===== src/rtl/cam_timing_monitor_pkg.sv =====
// Shared defaults for the OV camera timing monitor (VGA, RGB444 = 2 bytes/pixel)
// and the status-word bit positions used by the UART readout.
package cam_timing_monitor_pkg;

    localparam int CAM_FILT_LEN  = 8;
    localparam int CAM_EXP_LINES = 480;
    localparam int CAM_EXP_BYTES = 1280;
    localparam int CAM_CNT_W     = 16;
    localparam int CAM_PER_W     = 32;

    localparam int STS_LOCKED     = 0;
    localparam int STS_ERR_LINES  = 1;
    localparam int STS_ERR_BYTES  = 2;
    localparam int STS_MEAS_VALID = 3;

    typedef struct packed {
        logic lines;
        logic bytes;
    } cam_err_t;

endpackage


===== src/rtl/cam_sync_filter.sv =====
// Glitch filter for one camera sync line: a rise is accepted once the input has been
// high for FILT_LEN-1 consecutive samples after a low sample.
module cam_sync_filter #(
    parameter int FILT_LEN = 8
) (
    input  logic cam_in_clk,
    input  logic rstn,
    input  logic i_in,
    output logic o_rise_pulse,
    output logic o_level
);

    localparam logic [FILT_LEN-1:0] RISE_PAT = {1'b0, {(FILT_LEN-1){1'b1}}};

    logic [FILT_LEN-1:0] r_sr;

    always_ff @(posedge cam_in_clk or negedge rstn) begin
        if (!rstn) r_sr <= '0;
        else       r_sr <= {r_sr[FILT_LEN-2:0], i_in};
    end

    assign o_rise_pulse = (r_sr == RISE_PAT);
    // Previous raw sample; the top uses it as the one-cycle-delayed level for edge detection.
    assign o_level      = r_sr[0];

endmodule


===== src/rtl/cam_timing_monitor.sv =====
// Measures OV camera vsync/href timing: lines per frame, min/max bytes per line and
// frame period, with sticky mismatch flags against the expected VGA geometry.
module cam_timing_monitor
    import cam_timing_monitor_pkg::*;
#(
    parameter int FILT_LEN  = CAM_FILT_LEN,
    parameter int CNT_W     = CAM_CNT_W,
    parameter int PER_W     = CAM_PER_W,
    parameter int EXP_LINES = CAM_EXP_LINES,
    parameter int EXP_BYTES = CAM_EXP_BYTES
) (
    input  logic             cam_in_clk,
    input  logic             rstn,
    input  logic             i_cam_vsynk,
    input  logic             i_cam_href,
    input  logic             i_clr_err,
    output logic             o_frame_start,
    output logic             o_line_start,
    output logic             o_meas_valid,
    output logic             o_locked,
    output logic [CNT_W-1:0] o_lines_last,
    output logic [CNT_W-1:0] o_bytes_min,
    output logic [CNT_W-1:0] o_bytes_max,
    output logic [PER_W-1:0] o_frame_period,
    output logic [15:0]      o_frame_cnt,
    output logic             o_err_lines,
    output logic             o_err_bytes
);

    localparam logic [CNT_W-1:0] CNT_ONE = CNT_W'(1);
    localparam logic [PER_W-1:0] PER_ONE = PER_W'(1);
    localparam logic [CNT_W-1:0] EXP_L   = CNT_W'(EXP_LINES);
    localparam logic [CNT_W-1:0] EXP_B   = CNT_W'(EXP_BYTES);

    logic w_vs_in;
    logic w_frame_start;
    logic w_line_start;
    logic w_href_d;
    logic w_unused_vs_level;
    logic w_href_rise;
    logic w_href_fall;
    logic w_line_open;

    logic [CNT_W-1:0] r_byte_run;
    logic [CNT_W-1:0] r_line_acc;
    logic [CNT_W-1:0] r_min_acc;
    logic [CNT_W-1:0] r_max_acc;
    logic [PER_W-1:0] r_period_cnt;
    logic             r_line_q;
    cam_err_t         r_err;

    // vsync is only trusted while href is low, so a long href never looks like a frame edge.
    assign w_vs_in = i_cam_vsynk & ~i_cam_href;

    cam_sync_filter #(.FILT_LEN(FILT_LEN)) u_vs_filt (
        .cam_in_clk   (cam_in_clk),
        .rstn         (rstn),
        .i_in         (w_vs_in),
        .o_rise_pulse (w_frame_start),
        .o_level      (w_unused_vs_level)
    );

    cam_sync_filter #(.FILT_LEN(FILT_LEN)) u_hr_filt (
        .cam_in_clk   (cam_in_clk),
        .rstn         (rstn),
        .i_in         (i_cam_href),
        .o_rise_pulse (w_line_start),
        .o_level      (w_href_d)
    );

    assign w_href_rise   = i_cam_href & ~w_href_d;
    assign w_href_fall   = w_href_d & ~i_cam_href;
    // A line just qualified on its final high cycle still gets its length recorded.
    assign w_line_open   = r_line_q | w_line_start;
    assign o_frame_start = w_frame_start;
    assign o_line_start  = w_line_start;

    always_ff @(posedge cam_in_clk or negedge rstn) begin
        if (!rstn) begin
            r_byte_run     <= '0;
            r_line_acc     <= '0;
            r_min_acc      <= '1;
            r_max_acc      <= '0;
            r_period_cnt   <= '0;
            r_line_q       <= 1'b0;
            o_locked       <= 1'b0;
            o_meas_valid   <= 1'b0;
            o_lines_last   <= '0;
            o_bytes_min    <= '0;
            o_bytes_max    <= '0;
            o_frame_period <= '0;
            o_frame_cnt    <= '0;
        end else begin
            if (w_href_rise)
                r_byte_run <= CNT_ONE;
            else if (i_cam_href && r_byte_run != '1)
                r_byte_run <= r_byte_run + CNT_ONE;

            if (r_period_cnt != '1)
                r_period_cnt <= r_period_cnt + PER_ONE;

            o_meas_valid <= w_frame_start & o_locked;

            if (w_frame_start) begin
                if (o_locked) begin
                    o_frame_period <= r_period_cnt;
                    o_lines_last   <= r_line_acc;
                    o_bytes_min    <= (r_line_acc == '0) ? '0 : r_min_acc;
                    o_bytes_max    <= (r_line_acc == '0) ? '0 : r_max_acc;
                    o_frame_cnt    <= o_frame_cnt + 16'd1;
                end
                o_locked     <= 1'b1;
                r_period_cnt <= PER_ONE;
                r_line_acc   <= '0;
                r_min_acc    <= '1;
                r_max_acc    <= '0;
                r_line_q     <= 1'b0;
            end else begin
                if (w_line_start) begin
                    r_line_q <= 1'b1;
                    if (r_line_acc != '1)
                        r_line_acc <= r_line_acc + CNT_ONE;
                end
                if (w_href_fall && w_line_open) begin
                    if (r_byte_run < r_min_acc) r_min_acc <= r_byte_run;
                    if (r_byte_run > r_max_acc) r_max_acc <= r_byte_run;
                    r_line_q <= 1'b0;
                end
            end
        end
    end

    // Flags are judged on the freshly reported values; a new mismatch beats a same-cycle clear.
    always_ff @(posedge cam_in_clk or negedge rstn) begin
        if (!rstn) begin
            r_err <= '0;
        end else begin
            r_err.lines <= (r_err.lines & ~i_clr_err)
                         | (o_meas_valid & (o_lines_last != EXP_L));
            r_err.bytes <= (r_err.bytes & ~i_clr_err)
                         | (o_meas_valid & ((o_bytes_min != EXP_B) | (o_bytes_max != EXP_B)));
        end
    end

    assign o_err_lines = r_err.lines;
    assign o_err_bytes = r_err.bytes;

endmodule


===== config.mk =====
export PLATFORM = ihp-sg13g2
export DESIGN_NAME = cam_timing_monitor
export DESIGN_NICKNAME = d
export VERILOG_FILES = /design/src/rtl/cam_timing_monitor_pkg.sv /design/src/rtl/cam_sync_filter.sv /design/src/rtl/cam_timing_monitor.sv
export SDC_FILE = /design/constraint.sdc
export NUM_CORES = 1
export LEC_CHECK = 0
export ABC_AREA = 1
export BUFFER_PORTS_ARGS = -buffer_cell sg13g2_buf_2
export CAP_MARGIN = 20
export CORE_AREA = 25 25 237 240
export CTS_CLUSTER_DIAMETER = 100
export DETAILED_ROUTE_END_ITERATION = 10
export DIE_AREA = 0 0 262 265
export GPL_ROUTABILITY_DRIVEN = 0
export PLACE_DENSITY_LB_ADDON = 0.05
export SETUP_SLACK_MARGIN = 0.4
export SLEW_MARGIN = 20
export SYNTH_ARGS = -nofsm -noshare
export SYNTH_HDL_FRONTEND = slang
export SYNTH_SLANG_ARGS = --single-unit

===== constraint.sdc =====
create_clock -name cam_in_clk -period 3 [get_ports cam_in_clk]
set_input_delay 0.15 -clock cam_in_clk [delete_from_list [all_inputs] [get_ports cam_in_clk]]
set_output_delay 0.15 -clock cam_in_clk [all_outputs]
set_load 0.05 [all_outputs]

==> key figures <==
Status
  – Outcome: finished with violations
  – Failing checks: negative setup slack

Clock network
  – Max clock buf depth: 3
  – Inserted Clock Buffers: 32
  – CTS tree: done
  – CTS root buffer: buf_8
  – Reg clk slew, reported paths: about 0.03 ns
  – Worst skew pair latency: 0.31 ns
  – H-tree levels: 2
  – Clock sink count: approximately 210

Min path
  – Worst Hold Depth: 2
  – WHS Endpoint: u_vs_filt.r_sr[0]$_DFF_PN0_
  – HP Start: i_cam_vsynk
  – Hold WC Path Type: in -> reg

Timing
  – Tcrit/Tclk final: 103%
  – Setup Viol. Count Final: 2
  – Hold slack: 0.0504 ns
  – Slew HR: 74.4%
  – Fmax achieved: 0.324 GHz
  – Clock skew: around 0.013 ns
  – Fin. max-slew vios: 0
  – Setup tns final: -0.178 ns
  – Max-fanout violation count: 0
  – Crit path time final: about 3 ns
  – Fin. Hold Viols: 0
  – Post-route worst setup slack: -0.0902 ns
  – Slew at the pin closest to its max-slew limit: 0.643 ns
  – Unrepaired setup endpoints after global routing: yes

Critical path
  – CP peak stage delay: roughly 0.18 ns
  – R2R cell count: 41
  – Worst reg2reg setup slack: -0.09 ns
  – Max Fanout on Critical Path: 2
  – Worst reg2reg endpoint: r_period_cnt[4]$_DFFE_PN0P_
  – Worst Path Class, Setup: reg -> reg
  – Arr. time, crit path: around 3.3 ns
  – Cell mode on critical path: buf_1
  – Required @ worst endpoint: roughly 3.2 ns
  – Worst path slowest cell: dfrbpq_2
  – Worst r2r src: r_period_cnt[1]$_DFFE_PN0P_
  – Startpoint types: flip-flop
  – Endpoint class of the critical path: flip-flop

Yosys
  – Netlist cell types: 26
  – Cells after Synth: 1051
  – YS warnings: 1
  – #FFs+latches synth: 213
  – Synthesized cell area: between 15000 and 20000 µm²
  – Net Count, Synth: 1056
  – Mean post-synth cell area: roughly 16 µm²
  – Seq/Total Area, Yosys: 60.6%

Finish
  – Ant diodes: 0
  – Post-Layout Cell Count: 1323
  – Final nets: 1328
  – Share of cells above drive strength 1: 13.9%
  – P&R area growth vs syn: 20.2%
  – Most common cell after layout, fill and taps aside: dfrbpq_1
  – Commonest cells after routing, fill and taps aside: dfrbpq_1, inv_1, buf_1, nand2_1, buf_2

Die
  – Core box area: 44700 µm²
  – # rows: 56
  – Die Wd: approximately 260 µm
  – Die H: 265 µm
  – Die area: 69400 µm²
  – Initial Util: 38.5%
  – I/O pin cnt: 107
  – Well Taps: 0

Drt
  – Post-DRT Antenna Nets: 0
  – First-pass DRT Iterations: 4
  – Drt initial violations: ~330
  – Via/cell ratio: about 5.7
  – Drt wl/cell: 25.7 µm
  – Metal4 wire length: 409 µm
  – Post-route DRC: 0
  – Top sig layer: Metal4
  – WL final: 34.0 mm
  – Metal2 Routed Length: 16.6 mm
  – Via count: roughly 7.6k
  – Metal3 routed WL: roughly 17 mm

Job
  – Maximum capacitance violations: 0

Power
  – Leak: 1600 nW
  – IR drop worst, VDD: 6.83 mV
  – PD cells: 319 nW/µm²

Placement
  – Dpl hpwl: 25.1 mm
  – Place WS: around 0.053 ns
  – Placed cells: 1202
  – Port Buffers: ~110

GRT
  – Antenna violations before repair: 0
  – GRT Util Overall: 6.42%
  – First-pass GRT wire length: 53.1 mm
  – Pin count of the biggest net entering global routing: 9
  – Grt ovf: 0
  – Vias in the first global route: 8114
[cell type report]
| type | instances | area, µm² |
|---|---|---|
| Sequential cell | 213 | 10400 |
| Inverter | 171 | 934 |
| Clock buffer | 34 | 1410 |
| Multi-Input combinational cell | 621 | 5560 |
| Fill cell | 2691 | 24000 |
| Timing Repair Buffer | 284 | 2350 |
[cell usage after synthesis, drive strengths merged]
cell type,n,area share (%)
and4,2,0.17
nor2b,7,0.37
dfrbpq,213,61
and2,1,0.053
nand3b,1,0.074
buf,46,2.1
nand2b,6,0.32
mux2,5,0.53
nor3,30,1.8
inv,171,5.4
nor2,112,4.7
nor4,21,1.3
a21oi,73,3.8
a221oi,5,0.42
nand4,17,1.1
nand3,71,3.7
nand2,145,6.1
xnor2,12,1.0
xor2,8,0.67
o21ai,97,5.1
a22oi,6,0.38
a21o,2,0.15
[per-layer routing]
metal   global-route usage [%]  vias up
Metal5                       0        -
Metal4                   0.195        0
Metal3                    11.6       57
Metal2                    14.2     3389
Metal1                       -     4133
[kinds of logic (layout without fill, tap and decap cells)]
family	Yosys count	after routing	share of synthesized area, %
muxes	5	5	0.527
AOI/OAI and AO/OA	183	183	9.90
DFF	213	213	60.6
xor gates and xnor gates	20	20	1.69
and+or+nand+nor	413	413	19.8
buffers and inverters	217	489	7.49
[power by group]
group          internal (mW)  total (mW)  switching [mW]
clock network           1.49        2.31           0.814
registers               3.99        4.03          0.0433
logic                 0.0845       0.249           0.164
[what timing repair did]
action	CTS	global route
pin swaps	14	16
setup endpoints to repair	30	36
hold buffers	1	1
setup buffers	77	8
hold endpoints to repair	2	1
gates resized for setup	9	28
gates cloned	0	0
[how the worst max path moves through the flow]
| stage | slack, ns | cells after the start | startpoint | to |
|---|---|---|---|---|
| after floorplan | 0.35 | 16 | r_period_cnt[1]$_DFFE_PN0P_ | r_period_cnt[19]$_DFFE_PN0P_ |
| after global placement | 0.22 | 16 | r_period_cnt[1]$_DFFE_PN0P_ | r_period_cnt[4]$_DFFE_PN0P_ |
| after detailed placement | 0.05 | 16 | r_period_cnt[1]$_DFFE_PN0P_ | r_period_cnt[1]$_DFFE_PN0P_ |
| after CTS | 0.30 | 41 | r_period_cnt[2]$_DFFE_PN0P_ | r_period_cnt[4]$_DFFE_PN0P_ |
| after global routing | -0.20 | 41 | r_period_cnt[1]$_DFFE_PN0P_ | r_period_cnt[4]$_DFFE_PN0P_ |
| final | -0.09 | 41 | r_period_cnt[1]$_DFFE_PN0P_ | r_period_cnt[4]$_DFFE_PN0P_ |
[registers in the layout, indices dropped and copies added (netlist names)]
register / flops
o_bytes_max: 16
o_bytes_min: 16
o_err_bytes: 1
o_err_lines: 1
o_frame_cnt: 16
o_frame_period: 32
o_lines_last: 16
o_locked: 1
o_meas_valid: 1
r_byte_run: 16
r_line_acc: 16
r_line_q: 1
r_max_acc: 16
r_min_acc: 16
r_period_cnt: 32
u_hr_filt.r_sr: 8
u_vs_filt.r_sr: 8
[stage by stage]
step / instance area [µm²] / utilization (%) / power, mW
2_1_floorplan: 17200 / - / 4.21
3_3_place_gp: 18500 / 41.4 / 4.31
3_5_place_dp: 18500 / 41.4 / 4.31
4_1_cts: 20500 / 45.9 / 6.62
5_1_grt: 20700 / 46.3 / 6.77
6_report: 20700 / 46.3 / 6.59
[worst max-delay path, delay by kind of cell, from the launching register on]
| kind | cells | cell delay [ns] |
|---|---|---|
| buf+inv | 36 | 2.47 |
| simple gates | 5 | 0.33 |
| flops | 1 | 0.18 |
Note: power is estimated with default switching activity, not from simulation.
